`src/rtl/ssp_uart_lite2_pkg.sv`:
```
// ============================================================================
// ssp_uart_lite2_pkg : register map, bit indices and FSM encodings
// Rev 1.0
// ============================================================================
`default_nettype none

package ssp_uart_lite2_pkg;

  localparam logic [2:0] RA_TXD    = 3'd0;
  localparam logic [2:0] RA_RXD    = 3'd1;
  localparam logic [2:0] RA_CTRL   = 3'd2;
  localparam logic [2:0] RA_BAUD   = 3'd3;
  localparam logic [2:0] RA_STATUS = 3'd4;

  localparam int CTRL_TXEN    = 0;
  localparam int CTRL_RXEN    = 1;
  localparam int CTRL_IE_RXNE = 2;
  localparam int CTRL_IE_TXE  = 3;
  localparam int CTRL_IE_ERR  = 4;
  localparam int CTRL_PEN     = 5;
  localparam int CTRL_PODD    = 6;
  localparam int CTRL_CTSEN   = 7;

  localparam int ST_TXFULL  = 0;
  localparam int ST_TXEMPTY = 1;
  localparam int ST_RXNE    = 2;
  localparam int ST_RXFULL  = 3;
  localparam int ST_RXOVR   = 4;
  localparam int ST_TXOVR   = 5;
  localparam int ST_FERR    = 6;
  localparam int ST_PERR    = 7;
  localparam int ST_TXIDLE  = 8;
  localparam int ST_RXIDLE  = 9;

  typedef enum logic [2:0] {
    TX_IDLE   = 3'd0,
    TX_START  = 3'd1,
    TX_DATA   = 3'd2,
    TX_PARITY = 3'd3,
    TX_STOP   = 3'd4
  } tx_state_e;

  typedef enum logic [2:0] {
    RX_IDLE   = 3'd0,
    RX_START  = 3'd1,
    RX_DATA   = 3'd2,
    RX_PARITY = 3'd3,
    RX_STOP   = 3'd4
  } rx_state_e;

  // Divisor values below 2 would not leave room for a half-bit sample point.
  function automatic logic [11:0] eff_baud(input logic [11:0] b);
    return (b < 12'd2) ? 12'd2 : b;
  endfunction

endpackage

`default_nettype wire

```
`src/rtl/ssp_uart_lite2_fifo.sv`:
```
// ============================================================================
// ssp_uart_lite2_fifo : 2^AW-entry FIFO, AW=0 gives a single holding register
// Rev 1.0
// ============================================================================
`default_nettype none

module ssp_uart_lite2_fifo #(
  parameter int W  = 8,
  parameter int AW = 4
) (
  input  logic          clk_i,
  input  logic          rst_i,
  input  logic          push_i,
  input  logic [W-1:0]  wdata_i,
  input  logic          pop_i,
  output logic [W-1:0]  rdata_o,
  output logic [AW:0]   count_o
);

  generate
    if (AW == 0) begin : g_reg
      logic [W-1:0] data_q;
      logic         valid_q;
      logic         pop_ok;
      logic         push_ok;

      assign pop_ok  = pop_i & valid_q;
      assign push_ok = push_i & (~valid_q | pop_ok);

      always_ff @(posedge clk_i or posedge rst_i) begin
        if (rst_i) valid_q <= 1'b0;
        else       valid_q <= push_ok | (valid_q & ~pop_ok);
      end

      always_ff @(posedge clk_i) begin
        if (push_ok) data_q <= wdata_i;
      end

      assign rdata_o = data_q;
      assign count_o = valid_q;
    end else begin : g_ram
      localparam int DEPTH = 1 << AW;
      logic [W-1:0] mem_q [DEPTH];
      logic [AW:0]  wptr_q, rptr_q;
      logic         empty, full, pop_ok, push_ok;

      // Extra MSB on the pointers separates full from empty.
      assign empty   = (wptr_q == rptr_q);
      assign full    = (wptr_q[AW] != rptr_q[AW]) && (wptr_q[AW-1:0] == rptr_q[AW-1:0]);
      assign pop_ok  = pop_i & ~empty;
      assign push_ok = push_i & (~full | pop_ok);

      always_ff @(posedge clk_i or posedge rst_i) begin
        if (rst_i) begin
          wptr_q <= '0;
          rptr_q <= '0;
        end else begin
          if (push_ok) wptr_q <= wptr_q + 1'b1;
          if (pop_ok)  rptr_q <= rptr_q + 1'b1;
        end
      end

      always_ff @(posedge clk_i) begin
        if (push_ok) mem_q[wptr_q[AW-1:0]] <= wdata_i;
      end

      assign rdata_o = mem_q[rptr_q[AW-1:0]];
      assign count_o = wptr_q - rptr_q;
    end
  endgenerate

endmodule

`default_nettype wire

```
`src/rtl/ssp_uart_lite2.sv`:
```
// ============================================================================
// ssp_uart_lite2 : SSP-slave UART with FIFOs; parity via SSP_UART_LITE2_PARITY_EN
// Rev 1.0
// ============================================================================
`default_nettype none

module ssp_uart_lite2
  import ssp_uart_lite2_pkg::*;
#(
  parameter int          pDataBits = 8,
  parameter int          pFifoAw   = 4,
  parameter logic [11:0] pBaudRst  = 12'd433
) (
  input  logic        Clk,
  input  logic        Rst,
  input  logic        SSP_SSEL,
  input  logic [2:0]  SSP_RA,
  input  logic        SSP_WnR,
  input  logic        SSP_En,
  input  logic        SSP_EOC,
  input  logic [11:0] SSP_DI,
  output logic [11:0] SSP_DO,
  input  logic        RxD_232,
  input  logic        xCTS,
  output logic        TxD_232,
  output logic        xRTS,
  output logic        IRQ,
  output logic        TxIdle,
  output logic        RxIdle
);

  localparam int DEPTH = 1 << pFifoAw;
  localparam int RXW   = pDataBits + 2;

`ifdef SSP_UART_LITE2_PARITY_EN
  localparam logic [7:0] CTRL_MASK = 8'hFF;
`else
  localparam logic [7:0] CTRL_MASK = ~(8'(1 << CTRL_PEN) | 8'(1 << CTRL_PODD));
`endif

  logic [7:0]  ctrl_q;
  logic [11:0] baud_q, do_q, rd_data, status, baud_eff;
  logic        tx_ovr_q, rx_ovr_q, ferr_q, perr_st_q;
  logic        wr, rd_eoc, pen, podd;
  logic        tx_push, tx_pop, tx_empty, tx_full;
  logic        rx_push, rx_pop, rx_empty, rx_full, rx_room;
  logic [pDataBits-1:0] tx_rdata;
  logic [RXW-1:0]       rx_rdata, rx_word;
  logic [pFifoAw:0]     tx_count, rx_count;

  assign wr       = SSP_SSEL & SSP_EOC & SSP_WnR;
  assign rd_eoc   = SSP_SSEL & SSP_EOC & ~SSP_WnR;
  assign baud_eff = eff_baud(baud_q);

`ifdef SSP_UART_LITE2_PARITY_EN
  assign pen  = ctrl_q[CTRL_PEN];
  assign podd = ctrl_q[CTRL_PODD];
`else
  assign pen  = 1'b0;
  assign podd = 1'b0;
`endif

  assign tx_push  = wr & (SSP_RA == RA_TXD);
  assign rx_pop   = rd_eoc & (SSP_RA == RA_RXD) & ~rx_empty;
  assign tx_empty = (tx_count == '0);
  assign tx_full  = (int'(tx_count) == DEPTH);
  assign rx_empty = (rx_count == '0);
  assign rx_full  = (int'(rx_count) == DEPTH);

  ssp_uart_lite2_fifo #(.W(pDataBits), .AW(pFifoAw)) u_tx_fifo (
    .clk_i(Clk), .rst_i(Rst), .push_i(tx_push), .wdata_i(SSP_DI[pDataBits-1:0]),
    .pop_i(tx_pop), .rdata_o(tx_rdata), .count_o(tx_count)
  );

  ssp_uart_lite2_fifo #(.W(RXW), .AW(pFifoAw)) u_rx_fifo (
    .clk_i(Clk), .rst_i(Rst), .push_i(rx_push), .wdata_i(rx_word),
    .pop_i(rx_pop), .rdata_o(rx_rdata), .count_o(rx_count)
  );

  always_ff @(posedge Clk or posedge Rst) begin
    if (Rst) begin
      ctrl_q    <= '0;
      baud_q    <= pBaudRst;
      do_q      <= '0;
      tx_ovr_q  <= 1'b0;
      rx_ovr_q  <= 1'b0;
      ferr_q    <= 1'b0;
      perr_st_q <= 1'b0;
    end else begin
      if (wr && SSP_RA == RA_CTRL) ctrl_q <= SSP_DI[7:0] & CTRL_MASK;
      if (wr && SSP_RA == RA_BAUD) baud_q <= SSP_DI;
      if (SSP_SSEL && SSP_En && !SSP_WnR) do_q <= rd_data;
      // A new error in the clearing cycle survives the clear.
      if (rd_eoc && SSP_RA == RA_STATUS) begin
        tx_ovr_q  <= 1'b0;
        rx_ovr_q  <= 1'b0;
        ferr_q    <= 1'b0;
        perr_st_q <= 1'b0;
      end
      if (tx_push & tx_full & ~tx_pop)    tx_ovr_q  <= 1'b1;
      if (rx_push & rx_full & ~rx_pop)    rx_ovr_q  <= 1'b1;
      if (rx_push & rx_word[pDataBits])   ferr_q    <= 1'b1;
      if (rx_push & rx_word[pDataBits+1]) perr_st_q <= 1'b1;
    end
  end

  always_comb begin
    status             = '0;
    status[ST_TXFULL]  = tx_full;
    status[ST_TXEMPTY] = tx_empty;
    status[ST_RXNE]    = ~rx_empty;
    status[ST_RXFULL]  = rx_full;
    status[ST_RXOVR]   = rx_ovr_q;
    status[ST_TXOVR]   = tx_ovr_q;
    status[ST_FERR]    = ferr_q;
    status[ST_PERR]    = perr_st_q;
    status[ST_TXIDLE]  = TxIdle;
    status[ST_RXIDLE]  = RxIdle;
  end

  always_comb begin
    rd_data = '0;
    case (SSP_RA)
      RA_RXD: begin
        if (!rx_empty) begin
          rd_data[pDataBits-1:0] = rx_rdata[pDataBits-1:0];
          rd_data[10]            = rx_rdata[pDataBits];
          rd_data[11]            = rx_rdata[pDataBits+1];
        end
      end
      RA_CTRL:   rd_data = {4'd0, ctrl_q};
      RA_BAUD:   rd_data = baud_q;
      RA_STATUS: rd_data = status;
      default:   rd_data = '0;
    endcase
  end

  // ---------------- transmitter ----------------
  tx_state_e            tx_state_q, tx_state_d;
  logic [11:0]          tx_cnt_q, tx_cnt_d;
  logic [pDataBits-1:0] tx_sh_q, tx_sh_d;
  logic [2:0]           tx_bit_q, tx_bit_d;
  logic                 tx_par_q, tx_par_d, txd_q, txd_d, tx_tick;

  always_ff @(posedge Clk or posedge Rst) begin
    if (Rst) begin
      tx_state_q <= TX_IDLE;
      tx_cnt_q   <= '0;
      tx_sh_q    <= '0;
      tx_bit_q   <= '0;
      tx_par_q   <= 1'b0;
      txd_q      <= 1'b1;
    end else begin
      tx_state_q <= tx_state_d;
      tx_cnt_q   <= tx_cnt_d;
      tx_sh_q    <= tx_sh_d;
      tx_bit_q   <= tx_bit_d;
      tx_par_q   <= tx_par_d;
      txd_q      <= txd_d;
    end
  end

  always_comb begin
    tx_state_d = tx_state_q;
    tx_cnt_d   = tx_cnt_q;
    tx_sh_d    = tx_sh_q;
    tx_bit_d   = tx_bit_q;
    tx_par_d   = tx_par_q;
    tx_pop     = 1'b0;
    tx_tick    = (tx_cnt_q == '0);
    if (tx_state_q != TX_IDLE) tx_cnt_d = tx_tick ? baud_eff : tx_cnt_q - 12'd1;
    case (tx_state_q)
      TX_IDLE: begin
        if (ctrl_q[CTRL_TXEN] && !tx_empty && (!ctrl_q[CTRL_CTSEN] || !xCTS)) begin
          tx_pop     = 1'b1;
          tx_sh_d    = tx_rdata;
          tx_par_d   = (^tx_rdata) ^ podd;
          tx_bit_d   = '0;
          tx_cnt_d   = baud_eff;
          tx_state_d = TX_START;
        end
      end
      TX_START:  if (tx_tick) tx_state_d = TX_DATA;
      TX_DATA: begin
        if (tx_tick) begin
          if (tx_bit_q == 3'(pDataBits - 1)) begin
            tx_state_d = pen ? TX_PARITY : TX_STOP;
          end else begin
            tx_sh_d  = tx_sh_q >> 1;
            tx_bit_d = tx_bit_q + 3'd1;
          end
        end
      end
      TX_PARITY: if (tx_tick) tx_state_d = TX_STOP;
      TX_STOP:   if (tx_tick) tx_state_d = TX_IDLE;
      default:   tx_state_d = TX_IDLE;
    endcase
    case (tx_state_d)
      TX_START:  txd_d = 1'b0;
      TX_DATA:   txd_d = tx_sh_d[0];
      TX_PARITY: txd_d = tx_par_d;
      default:   txd_d = 1'b1;
    endcase
  end

  // ---------------- receiver ----------------
  rx_state_e            rx_state_q, rx_state_d;
  logic [11:0]          rx_cnt_q, rx_cnt_d;
  logic [pDataBits-1:0] rx_sh_q, rx_sh_d;
  logic [2:0]           rx_bit_q, rx_bit_d;
  logic                 rx_perr_q, rx_perr_d, rx_s1_q, rxs_q, rx_tick;

  always_ff @(posedge Clk or posedge Rst) begin
    if (Rst) begin
      rx_state_q <= RX_IDLE;
      rx_cnt_q   <= '0;
      rx_sh_q    <= '0;
      rx_bit_q   <= '0;
      rx_perr_q  <= 1'b0;
      rx_s1_q    <= 1'b1;
      rxs_q      <= 1'b1;
    end else begin
      rx_state_q <= rx_state_d;
      rx_cnt_q   <= rx_cnt_d;
      rx_sh_q    <= rx_sh_d;
      rx_bit_q   <= rx_bit_d;
      rx_perr_q  <= rx_perr_d;
      rx_s1_q    <= RxD_232;
      rxs_q      <= rx_s1_q;
    end
  end

  assign rx_word = {rx_perr_q, ~rxs_q, rx_sh_q};

  always_comb begin
    rx_state_d = rx_state_q;
    rx_cnt_d   = rx_cnt_q;
    rx_sh_d    = rx_sh_q;
    rx_bit_d   = rx_bit_q;
    rx_perr_d  = rx_perr_q;
    rx_push    = 1'b0;
    rx_tick    = (rx_cnt_q == '0);
    if (rx_state_q != RX_IDLE) rx_cnt_d = rx_tick ? baud_eff : rx_cnt_q - 12'd1;
    case (rx_state_q)
      RX_IDLE: begin
        if (ctrl_q[CTRL_RXEN] && !rxs_q) begin
          rx_cnt_d   = baud_eff >> 1;
          rx_perr_d  = 1'b0;
          rx_state_d = RX_START;
        end
      end
      RX_START: begin
        if (rx_tick) begin
          rx_bit_d   = '0;
          rx_state_d = rxs_q ? RX_IDLE : RX_DATA;
        end
      end
      RX_DATA: begin
        if (rx_tick) begin
          rx_sh_d = {rxs_q, rx_sh_q[pDataBits-1:1]};
          if (rx_bit_q == 3'(pDataBits - 1)) rx_state_d = pen ? RX_PARITY : RX_STOP;
          else                               rx_bit_d   = rx_bit_q + 3'd1;
        end
      end
      RX_PARITY: begin
        if (rx_tick) begin
          rx_perr_d  = rxs_q ^ (^rx_sh_q) ^ podd;
          rx_state_d = RX_STOP;
        end
      end
      RX_STOP: begin
        if (rx_tick) begin
          rx_push    = 1'b1;
          rx_state_d = RX_IDLE;
        end
      end
      default: rx_state_d = RX_IDLE;
    endcase
  end

  generate
    if (pFifoAw == 0) begin : g_room_reg
      assign rx_room = rx_empty;
    end else begin : g_room_fifo
      assign rx_room = (int'(rx_count) <= DEPTH - 2);
    end
  endgenerate

  assign SSP_DO  = do_q;
  assign TxD_232 = txd_q;
  assign xRTS    = ~(ctrl_q[CTRL_RXEN] & rx_room);
  assign TxIdle  = tx_empty & (tx_state_q == TX_IDLE);
  assign RxIdle  = (rx_state_q == RX_IDLE);
  assign IRQ     = (ctrl_q[CTRL_IE_RXNE] & ~rx_empty) | (ctrl_q[CTRL_IE_TXE] & tx_empty) |
                   (ctrl_q[CTRL_IE_ERR] & (|status[7:4]));

endmodule

`default_nettype wire

```
`config.mk`:
```
export PLATFORM = ihp-sg13g2
export DESIGN_NAME = ssp_uart_lite2
export DESIGN_NICKNAME = d
export VERILOG_FILES = /design/src/rtl/ssp_uart_lite2_pkg.sv /design/src/rtl/ssp_uart_lite2_fifo.sv /design/src/rtl/ssp_uart_lite2.sv
export SDC_FILE = /design/constraint.sdc
export NUM_CORES = 1
export LEC_CHECK = 0
export BUFFER_PORTS_ARGS = -buffer_cell sg13g2_buf_2
export CAP_MARGIN = 20
export CORE_ASPECT_RATIO = 2
export CORE_UTILIZATION = 66
export DETAILED_ROUTE_END_ITERATION = 8
export GPL_TIMING_DRIVEN = 0
export PLACE_DENSITY = 0.87
export REMOVE_ABC_BUFFERS = 1
export SLEW_MARGIN = 5
export SYNTH_ARGS = -nofsm -noshare
export SYNTH_HDL_FRONTEND = slang
export SYNTH_HIERARCHICAL = 1
export SYNTH_SLANG_ARGS = --single-unit
export TNS_END_PERCENT = 1
```
`constraint.sdc`:
```
create_clock -name Clk -period 7.3 [get_ports Clk]
set_clock_uncertainty 0.05 [all_clocks]
set_input_delay 1.46 -clock Clk [delete_from_list [all_inputs] [get_ports Clk]]
set_output_delay 1.46 -clock Clk [all_outputs]
set_load 0.02 [all_outputs]
```
# Word-level counts from Yosys, hierarchy flattened
# Memory sizes are Yosys's and may differ from the RTL's.
# Cells that the tools add are included.
# classes
mux,59
bitwise,36
add_sub_neg,10
reduce_logical,40
eq_ne,35
magnitude_cmp,2
# ops
op,count
12-bit 2-to-1 mux,9
3-bit 2-to-1 mux,17
8-bit 2-to-1 mux,4
8-bit case mux with 4 select lines,1
3-bit case mux with 5 select lines,2
"3-bit by 2-bit equality test with 1-bit output, second input constant",8
12-bit logical NOT,2
"12-bit by 1-bit subtractor with 12-bit output, second input constant",2
1-bit AND,21
"5-bit by 1-bit adder with 5-bit output, second input constant",4
"2-bit inequality test, second input constant",9
1-bit 2-to-1 mux,17
8-bit case mux with 2 select lines,1
8-bit XOR reduction,2
"3-bit equality test, second input constant",5
2-bit nonzero test,7
"3-bit by 1-bit equality test with 1-bit output, second input constant",4
"12-bit by 2-bit less-than comparator with 1-bit output, second input constant",1
3-bit case mux with 2 select lines,2
5-bit equality test,2
"5-bit equality test, second input constant",2
1-bit logical AND,10
5-bit logical NOT,2
1-bit NOT,10
21 further kinds,38
# word_totals
mem_bits_rw,288
output_inout_bits,17
mem_count,2
regBits,111
in_bits,23
# mem_list
name,depth,word_bits,rd,rd_clocked_by_memory_dff,wr,line,text
u_rx_fifo.g_ram.mem_q,16,10,1,0,1,ssp_uart_lite2_fifo.sv:43,logic [W-1:0] mem_q [DEPTH];
u_tx_fifo.g_ram.mem_q,16,8,1,0,1,ssp_uart_lite2_fifo.sv:43,

# Depth between registers and ports, before layout
# Gate-level depths: netlist of the first run.
# depth
depth_word,12
depth_mapped,19
ltp_nobuf,13

# Modules after synthesis
# The synthesis of the first run kept the hierarchy.
# by_module_without_submodules
mod,seq_area_each_um2,area_per_inst_um2,cells_each,instances
ssp_uart_lite2_fifo at u_rx_fifo,8328.1,14908.9,536,1
ssp_uart_lite2_fifo at u_tx_fifo,6760.5,12425.0,456,1
ssp_uart_lite2,4458.0,8925.8,548,1

# Worst setup path after synthesis of the first run
# No wires, ideal clock.
# synth_timing
kind,flip-flop to output port
start,register u_rx_fifo.g_ram.rptr_q[2]
end,output IRQ
path_stages_with_launch,11
t_arrival_ns,1.470
t_required_ns,5.790
slack_ns,4.320
cell_sequence,dfrbpq_1 buf_8 buf_1 buf_1 a21oi_1 nor2_1 xnor2_1 nor4_1 nand2b_1 a22oi_1 o21ai_1
# synth_via
elab_chain_len,6
# synth_lines
element,line,text
from (decl),ssp_uart_lite2_fifo.sv:44,"logic [AW:0] wptr_q, rptr_q;"
from (signal assigned),ssp_uart_lite2_fifo.sv:59,if (pop_ok) rptr_q <= rptr_q + 1'b1;
5-bit subtractor,ssp_uart_lite2_fifo.sv:68,assign count_o = wptr_q - rptr_q;
net rx_count[3],ssp_uart_lite2.sv:49,"logic [pFifoAw:0] tx_count, rx_count;"
5-bit logical NOT,ssp_uart_lite2.sv:67,assign rx_empty = (rx_count == '0);
1-bit NOT,ssp_uart_lite2.sv:294,assign IRQ = (ctrl_q[CTRL_IE_RXNE] & ~rx_empty) | (ctrl_q[CTRL_IE_TXE] & tx_empty) |
1-bit AND,ssp_uart_lite2.sv:294,
1-bit OR (2 in series),ssp_uart_lite2.sv:294,
to (decl),ssp_uart_lite2.sv:27,"output logic IRQ,"
# The timed path passes the listed nets, and every way through them passes these cells.

# Worst setup path in the final report of the first run
# layout_timing
start,register u_tx_fifo.g_ram.rptr_q[0]
end,"memory u_tx_fifo.g_ram.mem_q[8][2], in the netlist u_tx_fifo/g_ram.mem_q[4][2]"
# layout_via
elab_chain_len,12
# layout_lines
element,line,text
from (decl),ssp_uart_lite2_fifo.sv:44,
from (signal assigned),ssp_uart_lite2_fifo.sv:59,
5-bit subtractor,ssp_uart_lite2_fifo.sv:68,
net tx_count[3],ssp_uart_lite2.sv:49,
5-bit logical NOT,ssp_uart_lite2.sv:65,assign tx_empty = (tx_count == '0);
1-bit logical NOT,ssp_uart_lite2.sv:174,if (ctrl_q[CTRL_TXEN] && !tx_empty && (!ctrl_q[CTRL_CTSEN] || !xCTS)) begin
1-bit logical AND (2 in series),ssp_uart_lite2.sv:174,
1-bit 2-to-1 mux,ssp_uart_lite2.sv:174,
1-bit 2-to-1 mux,ssp_uart_lite2.sv:172,case (tx_state_q)
1-bit AND,ssp_uart_lite2_fifo.sv:50,assign pop_ok = pop_i & ~empty;
1-bit OR,ssp_uart_lite2_fifo.sv:51,assign push_ok = push_i & (~full | pop_ok);
1-bit AND,ssp_uart_lite2_fifo.sv:51,
1-bit 2-to-1 mux,ssp_uart_lite2_fifo.sv:64,if (push_ok) mem_q[wptr_q[AW-1:0]] <= wdata_i;
1-bit 2-to-1 mux (implied by the code),ssp_uart_lite2_fifo.sv:64,
to (decl),ssp_uart_lite2_fifo.sv:43,
# The timed path passes the listed nets, and every way through them passes these cells.

==> results.sh, run 1 <==
export IMPL_io_buffers=39
export IMPL_max_cap_violations=0
export IMPL_drt_iter0_markers=1127
export IMPL_multi_input_area_um2=14400
export IMPL_max_stage_delay_ns=0.60
export IMPL_yosysUniqueCellTypes=41
export IMPL_routed_wl_metal4_um=7190
export IMPL_relSlewSlack=0.717
export IMPL_ioPinCount=40
export IMPL_drive_gt1_frac=0.0749
export IMPL_wl_metal2_um=39800
export IMPL_setup_tns_final_ns=0
export IMPL_worstSkewPairLatency_ns=0.29
export IMPL_synth_compound_area_frac=0.0527
export IMPL_post_route_cell_area_um2=40800
export IMPL_crit_top_cell="buf_1"
export IMPL_postCtsHoldBufs=0
export IMPL_synth_comb_area_leader="multiplexers"
export IMPL_crit_path_end_kind="flop"
export IMPL_place_congestion=0.460
export IMPL_maxSlewViolCount=0
export IMPL_pre_cts_ws_ns=2.88
export IMPL_required_ns=7.41
export IMPL_critPathArrivalTime_ns=4.61
export IMPL_dp_cells=1884
export IMPL_synthMostInstantiatedCell="dfrbpq_1"
export IMPL_p_leak_uw=1.15
export IMPL_worstPathMaxFanout=8
export IMPL_path_delay_family="simple AND/OR/NAND/NOR gates"
export IMPL_rows=87
export IMPL_worstPathCellList="buf_1, buf_1, nor2b_1, a21o_1, a21oi_1, nor2_1, xnor2_1, nor4_2, a221oi_1, nand2_1, buf_1, inv_2, buf_1, or2_1, o21ai_1, buf_1, nor4_2, mux2_1"
export IMPL_post_cts_resize_count=0
export IMPL_synth_ff_latch_count=399
export IMPL_synthTopCellsByCount="dfrbpq_1 (399), mux2_1 (312), mux4_1 (81), o21ai_1 (81), nand2_1 (79)"
export IMPL_tightest_slew_ns=0.711
export IMPL_synthXorXnorAreaFrac=0.0212
export IMPL_fin_ws_ns=2.80
export IMPL_seq_power_share=0.557
export IMPL_dieArea_um2=73600
export IMPL_synth_ff_type="dfrbpq_1"
export IMPL_num_antenna_cells=0
export IMPL_hold_class="reg2reg"
export IMPL_cts_tree="done"
export IMPL_fp_coreArea_um2=54300
export IMPL_grt_pass1_vias=13545
export IMPL_die_h_um=366
export IMPL_postCtsSetupBuffers=0
export IMPL_clock_path_buffers=3
export IMPL_dpl_cell_area_um2=37900
export IMPL_final_cells=1950
export IMPL_rsz0062_at_grt="no"
export IMPL_route_detailed_drc=0
export IMPL_grt_pass1_wl_um=106000
export IMPL_cp_start_kind="flop"
export IMPL_synth_area_um2=36300
export IMPL_drt_total_wl_um=71300
export IMPL_setup_violations=0
export IMPL_combPwrFrac=0.097
export IMPL_area_growth_pct=12.6
export IMPL_num_vias=13956
export IMPL_place_hpwl_um=53300
export IMPL_max_freq_mhz=222
export IMPL_grt_max_degree=9
export IMPL_fin_crit_sh=0.616
export IMPL_finalCriticalPeriod_ns=4.50
export IMPL_whs_ns=0.144
export IMPL_yosys_area_top_type_share=0.539
export IMPL_path_class="reg2reg"
export IMPL_drt_pass1_iter_count=5
export IMPL_antenna_found_initial=0
export IMPL_finalHoldViolations=0
export IMPL_slowest_stage="nor4_2"
export IMPL_htreeDepth=3
export IMPL_cts_sinks=399
export IMPL_outcome="complete, no violations"
export IMPL_yosysWarnings=5
export IMPL_ys_seq_area_frac=0.539
export IMPL_synthMuxAreaShare=0.242
export IMPL_synth_top_cell_by_area="dfrbpq_1"
export IMPL_drv_fanout=0
export IMPL_wire_per_inst_um=36.6
export IMPL_drt_vias_per_instance=7.16
export IMPL_path_clk_slew_ns=0.03
export IMPL_cts_root_buf="buf_16"
export IMPL_p_sw_uw=967
export IMPL_fillers=1966
export IMPL_track_usage=0.129
export IMPL_avgSynthCellArea_um2=23.5
export IMPL_internal_power_uw=4650
export IMPL_n_tap_cell=0
export IMPL_ant_nets=0
export IMPL_finalNetCount=1968
export IMPL_swShare=0.172
export IMPL_start_util=0.668
export IMPL_route_metal3_wl_um=24300
export IMPL_cts_buffers=59
export IMPL_yosys_area_share_simple=0.0820
export IMPL_cp_buffers_inverters=6
export IMPL_synthTopCellsByArea="dfrbpq_1 (54%), mux2_1 (16%), mux4_1 (8.5%), buf_8 (2.7%), o21ai_1 (2.0%)"
export IMPL_syn_inst=1540
export IMPL_power_frac_clock=0.346
export IMPL_seq_area_um2=19500
export IMPL_ir_drop_mv=1.96
export IMPL_gr_total_overflow=0
export IMPL_p_per_area_nw_per_um2=138
export IMPL_die_w_um=201
-- state kept, by name, indices dropped and copies added, names as in the netlist, 6 cells and up --
register               flops
u_rx_fifo/g_ram.mem_q    160
u_tx_fifo/g_ram.mem_q    128
SSP_DO                    12
baud_q                    12
rx_cnt_q                  12
tx_cnt_q                  12
rx_sh_q                    8
tx_sh_q                    8
ctrl_q                     6
-- path summary, 6_finish.rpt --
check                                          start                          end  slack (ns)  depth (start not counted)
setup / recovery           u_tx_fifo/g_ram.rptr_q[0]  u_tx_fifo/g_ram.mem_q[4][2]        2.80                         18
hold / removal                               rx_s1_q                        rxs_q        0.14                          0
setup reg to reg           u_tx_fifo/g_ram.rptr_q[0]  u_tx_fifo/g_ram.mem_q[4][2]        2.80                         18
hold reg to reg                              rx_s1_q                        rxs_q        0.14                          0
max in group asynchronous                        Rst                  rx_cnt_q[4]        4.73                          6
min in group asynchronous                        Rst    u_rx_fifo/g_ram.wptr_q[2]        1.41                          2
-- cell usage in the layout (no fill, tap or decap), drive strengths merged --
cell / n
nor4: 22
or3: 4
a21o: 14
and2: 14
nor2: 55
mux2: 313
and4: 4
nor3: 38
nand3b: 5
nor2b: 20
a22oi: 29
nand2: 83
xnor2: 42
inv: 52
tiehi: 288
and3: 6
o21ai: 81
dfrbpq: 399
buf: 269
or4: 1
a21oi: 41
mux4: 81
or2: 8
nand4: 9
nand2b: 18
nand3: 22
a221oi: 21
xor2: 11
-- per-stage QoR --
stage | util | total power [µW]
2_1_floorplan | - | 3580
3_3_place_gp | 0.676 | 3710
3_5_place_dp | 0.698 | 3690
4_1_cts | 0.752 | 5610
5_1_grt | 0.752 | 5730
6_report | 0.752 | 5620
-- layout make-up --
cell class / instances / area share
Sequential cell: 399 / 0.479
Multi-Input combinational cell: 942 / 0.353
Clock buffer: 65 / 0.0722
Tie cell: 288 / 0.0512
Timing Repair Buffer: 204 / 0.0380
Inverter: 51 / 0.00689
Clock inverter: 1 / 0.000133
-- cells by family after synthesis --
kind of cell           Yosys count
AND/OR/NAND/NOR                309
buffers and inverters          197
flip-flops                     399
XOR/XNOR                        53
AO/OA/AOI/OAI                  186
multiplexers                   394
other                            2
-- routing by layer --
layer,track usage,up-vias,part of all wire
Metal5,0,-,0.00029
Metal4,0.0227,6,0.10
Metal3,0.152,736,0.34
Metal2,0.363,6732,0.56
Metal1,-,6482,-
-- power by group through the flow --
stage,Sequential [µW],Combinational (µW),Clock (µW)
3_5_place_dp,3150,536,0
4_1_cts,3130,540,1940
5_1_grt,3140,580,2020
2_1_floorplan,3190,393,0
6_report,3130,547,1940
3_3_place_gp,3230,479,0
No activity file was read; power rests on OpenSTA's default activity.
==> run 2: changes to the inputs <==
--- a/config.mk
+++ b/config.mk
@@ -8,10 +8,10 @@
 export BUFFER_PORTS_ARGS = -buffer_cell sg13g2_buf_2
 export CAP_MARGIN = 20
 export CORE_ASPECT_RATIO = 2
-export CORE_UTILIZATION = 66
+export CORE_UTILIZATION = 62
 export DETAILED_ROUTE_END_ITERATION = 8
 export GPL_TIMING_DRIVEN = 0
-export PLACE_DENSITY = 0.87
+export PLACE_DENSITY = 0.82
 export REMOVE_ABC_BUFFERS = 1
 export SLEW_MARGIN = 5
 export SYNTH_ARGS = -nofsm -noshare
==> constraint.sdc (replaced) <==
create_clock -name Clk -period 4.4 [get_ports Clk]
set_clock_uncertainty 0.05 [all_clocks]
set_input_delay 0.88 -clock Clk [delete_from_list [all_inputs] [get_ports Clk]]
set_output_delay 0.88 -clock Clk [all_outputs]
set_load 0.02 [all_outputs]
==> results.sh, run 2 (synthesized netlist as in run 1, its figures left out) <==
export IMPL_num_antenna_cells=0
export IMPL_post_route_cell_area_um2=40900
export IMPL_fin_crit_sh=0.904
export IMPL_final_cell_mix="dfrbpq_1 (399), mux2_1 (312), tiehi (288)"
export IMPL_drt_total_wl_um=71200
export IMPL_dp_cells=1883
export IMPL_io_buffers=39
export IMPL_rows=90
export IMPL_cp_buffers_inverters=4
export IMPL_internal_power_uw=7720
export IMPL_ioPinCount=40
export IMPL_antenna_found_initial=0
export IMPL_cts_sinks=399
export IMPL_clock_path_buffers=3
export IMPL_path_delay_family="simple AND/OR/NAND/NOR gates"
export IMPL_finalHoldViolations=0
export IMPL_p_leak_uw=1.37
export IMPL_cp_start_kind="flop"
export IMPL_crit_top_cell="buf_1"
export IMPL_ir_drop_mv=3.75
export IMPL_path_clk_slew_ns=0.03
export IMPL_htreeDepth=3
export IMPL_finalNetCount=1972
export IMPL_max_freq_mhz=251
export IMPL_combPwrFrac=0.098
export IMPL_outcome="complete, no violations"
export IMPL_num_vias=13673
export IMPL_die_w_um=206
export IMPL_grt_pass1_wl_um=106000
export IMPL_required_ns=4.51
export IMPL_place_hpwl_um=53600
export IMPL_hold_class="reg2reg"
export IMPL_critPathArrivalTime_ns=4.09
export IMPL_place_congestion=0.455
export IMPL_start_util=0.626
export IMPL_grt_max_degree=9
export IMPL_p_per_area_nw_per_um2=228
export IMPL_n_tap_cell=0
export IMPL_p_sw_uw=1610
export IMPL_dpl_cell_area_um2=37900
export IMPL_seq_power_share=0.556
export IMPL_worstSkewPairLatency_ns=0.29
export IMPL_cts_tree="done"
export IMPL_dieArea_um2=77700
export IMPL_die_h_um=377
export IMPL_cts_root_buf="buf_16"
export IMPL_tightest_slew_ns=0.708
export IMPL_route_detailed_drc=0
export IMPL_track_usage=0.122
export IMPL_grt_pass1_vias=13497
export IMPL_area_growth_pct=12.9
export IMPL_setup_violations=0
export IMPL_crit_path_end_kind="flop"
export IMPL_power_frac_clock=0.346
export IMPL_largest_reg_flops=160
export IMPL_finalCriticalPeriod_ns=3.98
export IMPL_path_class="reg2reg"
export IMPL_drive_gt1_frac=0.0783
export IMPL_maxSlewViolCount=0
export IMPL_worstPathMaxFanout=8
export IMPL_drt_iter0_markers=1273
export IMPL_relSlewSlack=0.718
export IMPL_drv_fanout=0
export IMPL_final_common_cell="dfrbpq_1"
export IMPL_drt_vias_per_instance=7.00
export IMPL_max_cap_violations=0
export IMPL_slowest_stage="nor4_1"
export IMPL_max_stage_delay_ns=0.61
export IMPL_cts_buffers=59
export IMPL_worstPathCellList="buf_1, buf_1, nor2b_1, a21o_1, a21oi_1, nor2_1, xnor2_1, nor4_1, nand2b_1, nand3_1, nor2_1, nor2_1, and2_1, buf_1, nor4_1, buf_1, mux2_1"
export IMPL_wire_per_inst_um=36.4
export IMPL_gr_total_overflow=0
export IMPL_final_cells=1954
export IMPL_ant_nets=0
export IMPL_drt_pass1_iter_count=8
export IMPL_fp_coreArea_um2=58000
export IMPL_swShare=0.173
export IMPL_rsz0062_at_grt="no"
[run 2: path summary, 6_finish.rpt]
path / cells after the start / to / start / slack (ns)
worst max-delay path: 17 / u_rx_fifo/g_ram.mem_q[4][0] / u_rx_fifo/g_ram.rptr_q[0] / 0.42
worst min-delay path: 0 / rxs_q / rx_s1_q / 0.14
worst max register to register: 17 / u_rx_fifo/g_ram.mem_q[4][0] / u_rx_fifo/g_ram.rptr_q[0] / 0.42
worst min register to register: 0 / rxs_q / rx_s1_q / 0.14
max in group asynchronous: 6 / tx_cnt_q[0] / Rst / 2.53
min in group asynchronous: 2 / u_rx_fifo/g_ram.wptr_q[2] / Rst / 0.84
[run 2: layout make-up]
type	instances	area, µm²
timing repair buffer	208	1630
multi-input combinational	942	14400
fill	2293	17000
tie	288	2090
clock inverter	1	5.44
clock buffer	65	2950
sequential	399	19500
inverter	51	281
[run 2: power groups by stage]
stage / clock network (µW) / registers (µW) / logic (µW)
2_1_floorplan: 0 / 5290 / 653
3_3_place_gp: 0 / 5370 / 799
3_5_place_dp: 0 / 5230 / 891
4_1_cts: 3230 / 5190 / 900
5_1_grt: 3350 / 5200 / 969
6_report: 3230 / 5190 / 913
[run 2: repair_timing]
action	4_1_cts	5_1_grt
pin swaps	3	2
setup buffers	4	1
hold buffers	0	0
gates resized for setup	0	3
setup endpoints to repair	128	72
[run 2: routing by layer]
| layer | up-vias | track usage | wire, µm |
|---|---|---|---|
| Metal5 | - | 0 | 40 |
| Metal2 | 6546 | 0.357 | 41400 |
| Metal4 | 6 | 0.0112 | 5660 |
| Metal1 | 6487 | - | - |
| Metal3 | 634 | 0.142 | 24100 |
[run 2: worst reg2reg max path, stage by stage, from the launching register on]
cell and delay (ns):
dfrbpq_1 0.21, buf_1 0.26, buf_1 0.35, nor2b_1 0.26, a21o_1 0.20, a21oi_1 0.08, nor2_1 0.09, xnor2_1 0.12
nor4_1 0.09, nand2b_1 0.10, nand3_1 0.13, nor2_1 0.20, nor2_1 0.11, and2_1 0.12, buf_1 0.16, nor4_1 0.61
buf_1 0.45, mux2_1 0.25
[run 2: per-stage QoR]
step / TNS (ns) / total power [µW] / hold WS [ns] / setup WS, ns / utilization
3_3_place_gp: -189.19 / 6170 / 0.134 / -1.22 / 0.633
2_1_floorplan: 0 / 5950 / 0.134 / 0.434 / -
5_1_grt: 0 / 9520 / 0.154 / 0.125 / 0.706
3_5_place_dp: -16.45 / 6120 / 0.134 / -0.411 / 0.653
4_1_cts: 0 / 9320 / 0.148 / 0.0802 / 0.706
6_report: 0 / 9340 / 0.142 / 0.422 / 0.706
==> run 3: changes to the inputs <==
--- a/config.mk
+++ b/config.mk
@@ -5,6 +5,7 @@
 export SDC_FILE = /design/constraint.sdc
 export NUM_CORES = 1
 export LEC_CHECK = 0
+export ABC_AREA = 1
 export BUFFER_PORTS_ARGS = -buffer_cell sg13g2_buf_2
 export CAP_MARGIN = 20
 export CORE_ASPECT_RATIO = 2
@@ -13,7 +14,7 @@
 export GPL_TIMING_DRIVEN = 0
 export PLACE_DENSITY = 0.82
 export REMOVE_ABC_BUFFERS = 1
-export SLEW_MARGIN = 5
+export SLEW_MARGIN = 15
 export SYNTH_ARGS = -nofsm -noshare
 export SYNTH_HDL_FRONTEND = slang
 export SYNTH_HIERARCHICAL = 1
==> results.sh, run 3 <==
export IMPL_required_ns=4.51
export IMPL_htreeDepth=3
export IMPL_regToRegStartpoint="u_rx_fifo/g_ram.rptr_q[0]"
export IMPL_path_class="reg2reg"
export IMPL_yosys_area_top_type_share=0.500
export IMPL_fp_coreArea_um2=62300
export IMPL_ioPinCount=40
export IMPL_drv_fanout=0
export IMPL_fillers=2899
export IMPL_p_leak_uw=1.37
export IMPL_drive_gt1_frac=0.0773
export IMPL_synthTopCellsByArea="dfrbpq_1 (50%), nand2_1 (12%), nand3_1 (11%), nand2b_1 (3.3%), nand2_2 (3.0%)"
export IMPL_rsz0062_at_grt="no"
export IMPL_avgSynthCellArea_um2=14.9
export IMPL_drt_total_wl_um=94900
export IMPL_grt_max_degree=9
export IMPL_crit_path_end_kind="flop"
export IMPL_die_w_um=213
export IMPL_n_tap_cell=0
export IMPL_yosysWarnings=5
export IMPL_synthTopCellsByCount="nand2_1 (670), nand3_1 (460), dfrbpq_1 (399)"
export IMPL_fin_crit_sh=0.942
export IMPL_ant_nets=0
export IMPL_die_h_um=390
export IMPL_synth_area_um2=39100
export IMPL_ir_drop_mv=6.09
export IMPL_cp_start_kind="flop"
export IMPL_wire_per_inst_um=30.7
export IMPL_cts_root_buf="buf_16"
export IMPL_p_per_area_nw_per_um2=243
export IMPL_setup_violations=0
export IMPL_min_to="rxs_q"
export IMPL_critPathArrivalTime_ns=4.26
export IMPL_dieArea_um2=82900
export IMPL_routed_wl_metal4_um=16200
export IMPL_gr_total_overflow=0
export IMPL_clock_path_buffers=3
export IMPL_worstSkewPairLatency_ns=0.29
export IMPL_cts_tree="done"
export IMPL_start_util=0.628
export IMPL_area_growth_pct=13.4
export IMPL_grt_pass1_vias=19354
export IMPL_hold_depth=0
export IMPL_maxSlewViolCount=0
export IMPL_rrSetupSlack_ns=0.25
export IMPL_worstPathMaxFanout=8
export IMPL_synthMostInstantiatedCell="nand2_1"
export IMPL_route_detailed_drc=0
export IMPL_max_freq_mhz=241
export IMPL_grt_pass1_wl_um=142000
export IMPL_yosysUniqueCellTypes=28
export IMPL_finalNetCount=3110
export IMPL_whs_ns=0.136
export IMPL_pre_cts_ws_ns=0.0544
export IMPL_rr_endpoint="u_rx_fifo/g_ram.mem_q[12][3]"
export IMPL_io_buffers=39
export IMPL_final_common_cell="nand2_1"
export IMPL_relSlewSlack=0.719
export IMPL_rows=93
export IMPL_place_congestion=0.513
export IMPL_synth_ff_latch_count=399
export IMPL_p_total_uw=10800
export IMPL_tightest_slew_ns=0.705
export IMPL_setup_tns_final_ns=0
export IMPL_place_hpwl_um=73100
export IMPL_fin_ws_ns=0.253
export IMPL_antenna_found_initial=0
export IMPL_max_cap_violations=0
export IMPL_min_delay_start="rx_s1_q"
export IMPL_syn_inst=2617
export IMPL_drt_iter0_markers=1910
export IMPL_ys_seq_area_frac=0.500
export IMPL_hold_class="reg2reg"
export IMPL_wl_metal2_um=46400
export IMPL_cts_sinks=399
export IMPL_finalHoldViolations=0
export IMPL_num_vias=20381
export IMPL_path_clk_slew_ns=0.02
export IMPL_drt_pass1_iter_count=5
export IMPL_synth_top_cell_by_area="dfrbpq_1"
export IMPL_largest_reg_flops=160
export IMPL_track_usage=0.150
export IMPL_r2r_cells=27
export IMPL_drt_vias_per_instance=6.59
export IMPL_cts_buffers=59
export IMPL_final_cell_mix="nand2_1 (670), nand3_1 (460), dfrbpq_1 (399)"
export IMPL_finalCriticalPeriod_ns=4.15
export IMPL_route_metal3_wl_um=32300
export IMPL_synth_ff_type="dfrbpq_1"
export IMPL_outcome="complete, no violations"
## run 3: changes by cell type after synthesis, moves of 39 or more
cell and change:
inv_1 +85, nand2_2 +103, nand3_1 +438, nand2_1 +591, buf_1 +46, mux4_1 -81, mux2_1 -309, nand2b_1 +123
nor2_1 +39, a21oi_1 +60
## run 3: stage by stage
step / utilization / cells / cell area [µm²]
after floorplan: - / 2689 / 38800
after global placement: 0.629 / 2728 / 39200
after global routing: 0.712 / 3092 / 44300
final: 0.712 / 3093 / 44300
after CTS: 0.710 / 3087 / 44200
after detailed placement: 0.663 / 3021 / 41300
## run 3: cell families (layout without fill, tap and decap cells)
family | Yosys count | in the layout | synth area share
DFF | 399 | 399 | 0.500
buffers and inverters | 348 | 537 | 0.0792
muxes | 3 | 3 | 0.00139
AOI/OAI and AO/OA | 235 | 235 | 0.0593
xor gates and xnor gates | 49 | 49 | 0.0182
and+or+nand+nor | 1581 | 1581 | 0.341
other | 2 | 289 | 0.000371
## run 3: cell type report
| type | instances | area, µm² | share of cell area |
|---|---|---|---|
| diodes | 1 | 5.44 | 0.000123 |
| tie cells | 288 | 2090 | 0.0472 |
| inverters | 134 | 729 | 0.0165 |
| flip-flops and latches | 399 | 19500 | 0.441 |
| clock buffers | 65 | 2950 | 0.0665 |
| repair buffers | 337 | 2560 | 0.0577 |
| multi-input cells | 1868 | 16400 | 0.371 |
| clock inverters | 1 | 5.44 | 0.000123 |
## run 3: worst max path at each step
stage	startpoint	endpoint	slack, ns	cells after the start
finish	u_rx_fifo/g_ram.rptr_q[0]	u_rx_fifo/g_ram.mem_q[12][3]	0.25	27
global placement	u_rx_fifo/g_ram.rptr_q[0]	u_rx_fifo/g_ram.wptr_q[2]	-2.21	16
global route	u_rx_fifo/g_ram.rptr_q[0]	u_rx_fifo/g_ram.mem_q[12][3]	0.003	27
detailed placement	u_rx_fifo/g_ram.rptr_q[0]	u_rx_fifo/g_ram.mem_q[5][8]	0.05	27
floorplan	u_rx_fifo/g_ram.rptr_q[0]	u_rx_fifo/g_ram.wptr_q[2]	0.49	16
CTS	u_rx_fifo/g_ram.rptr_q[0]	u_rx_fifo/g_ram.mem_q[5][8]	0.04	27
## run 3: what timing repair did
item | 4_1_cts | 5_1_grt
endpoints found under the setup margin | 0 | 225
gates resized for setup | 0 | 7
setup buffers | 0 | 5
endpoints found under the hold margin | 0 | 0
hold buffers | 0 | 0
## run 3: layer usage
metal   vias to the layer above  share of wire  track usage
Metal5                        -         0.0011            0
Metal4                       33           0.17       0.0535
Metal3                     1407           0.34        0.179
Metal2                     9371           0.49        0.396
Metal1                     9570              -            -
## run 3: worst max-delay path, cell delays in order, from the launching register on
cell	delay (ns)
dfrbpq_1	0.17
buf_1	0.15
buf_2	0.20
buf_1	0.21
buf_2	0.20
inv_1	0.15
buf_1	0.18
buf_1	0.21
nor2_1	0.14
inv_1	0.06
a21oi_1	0.18
a21oi_1	0.08
nor2_1	0.08
xnor2_1	0.15
nor4_2	0.10
nand2_1	0.08
nand2_1	0.09
nor2b_1	0.14
inv_1	0.06
nand3_1	0.07
nor3_2	0.05
buf_8	0.08
nor3_2	0.19
buf_1	0.28
buf_1	0.26
buf_1	0.22
nand3_1	0.11
nand2_1	0.05
## run 3: report_power, final
part | total (µW) | switching (µW) | internal, µW
Sequential | 5440 | 158 | 5280
Combinational | 2070 | 1440 | 638
Clock | 3250 | 1100 | 2150
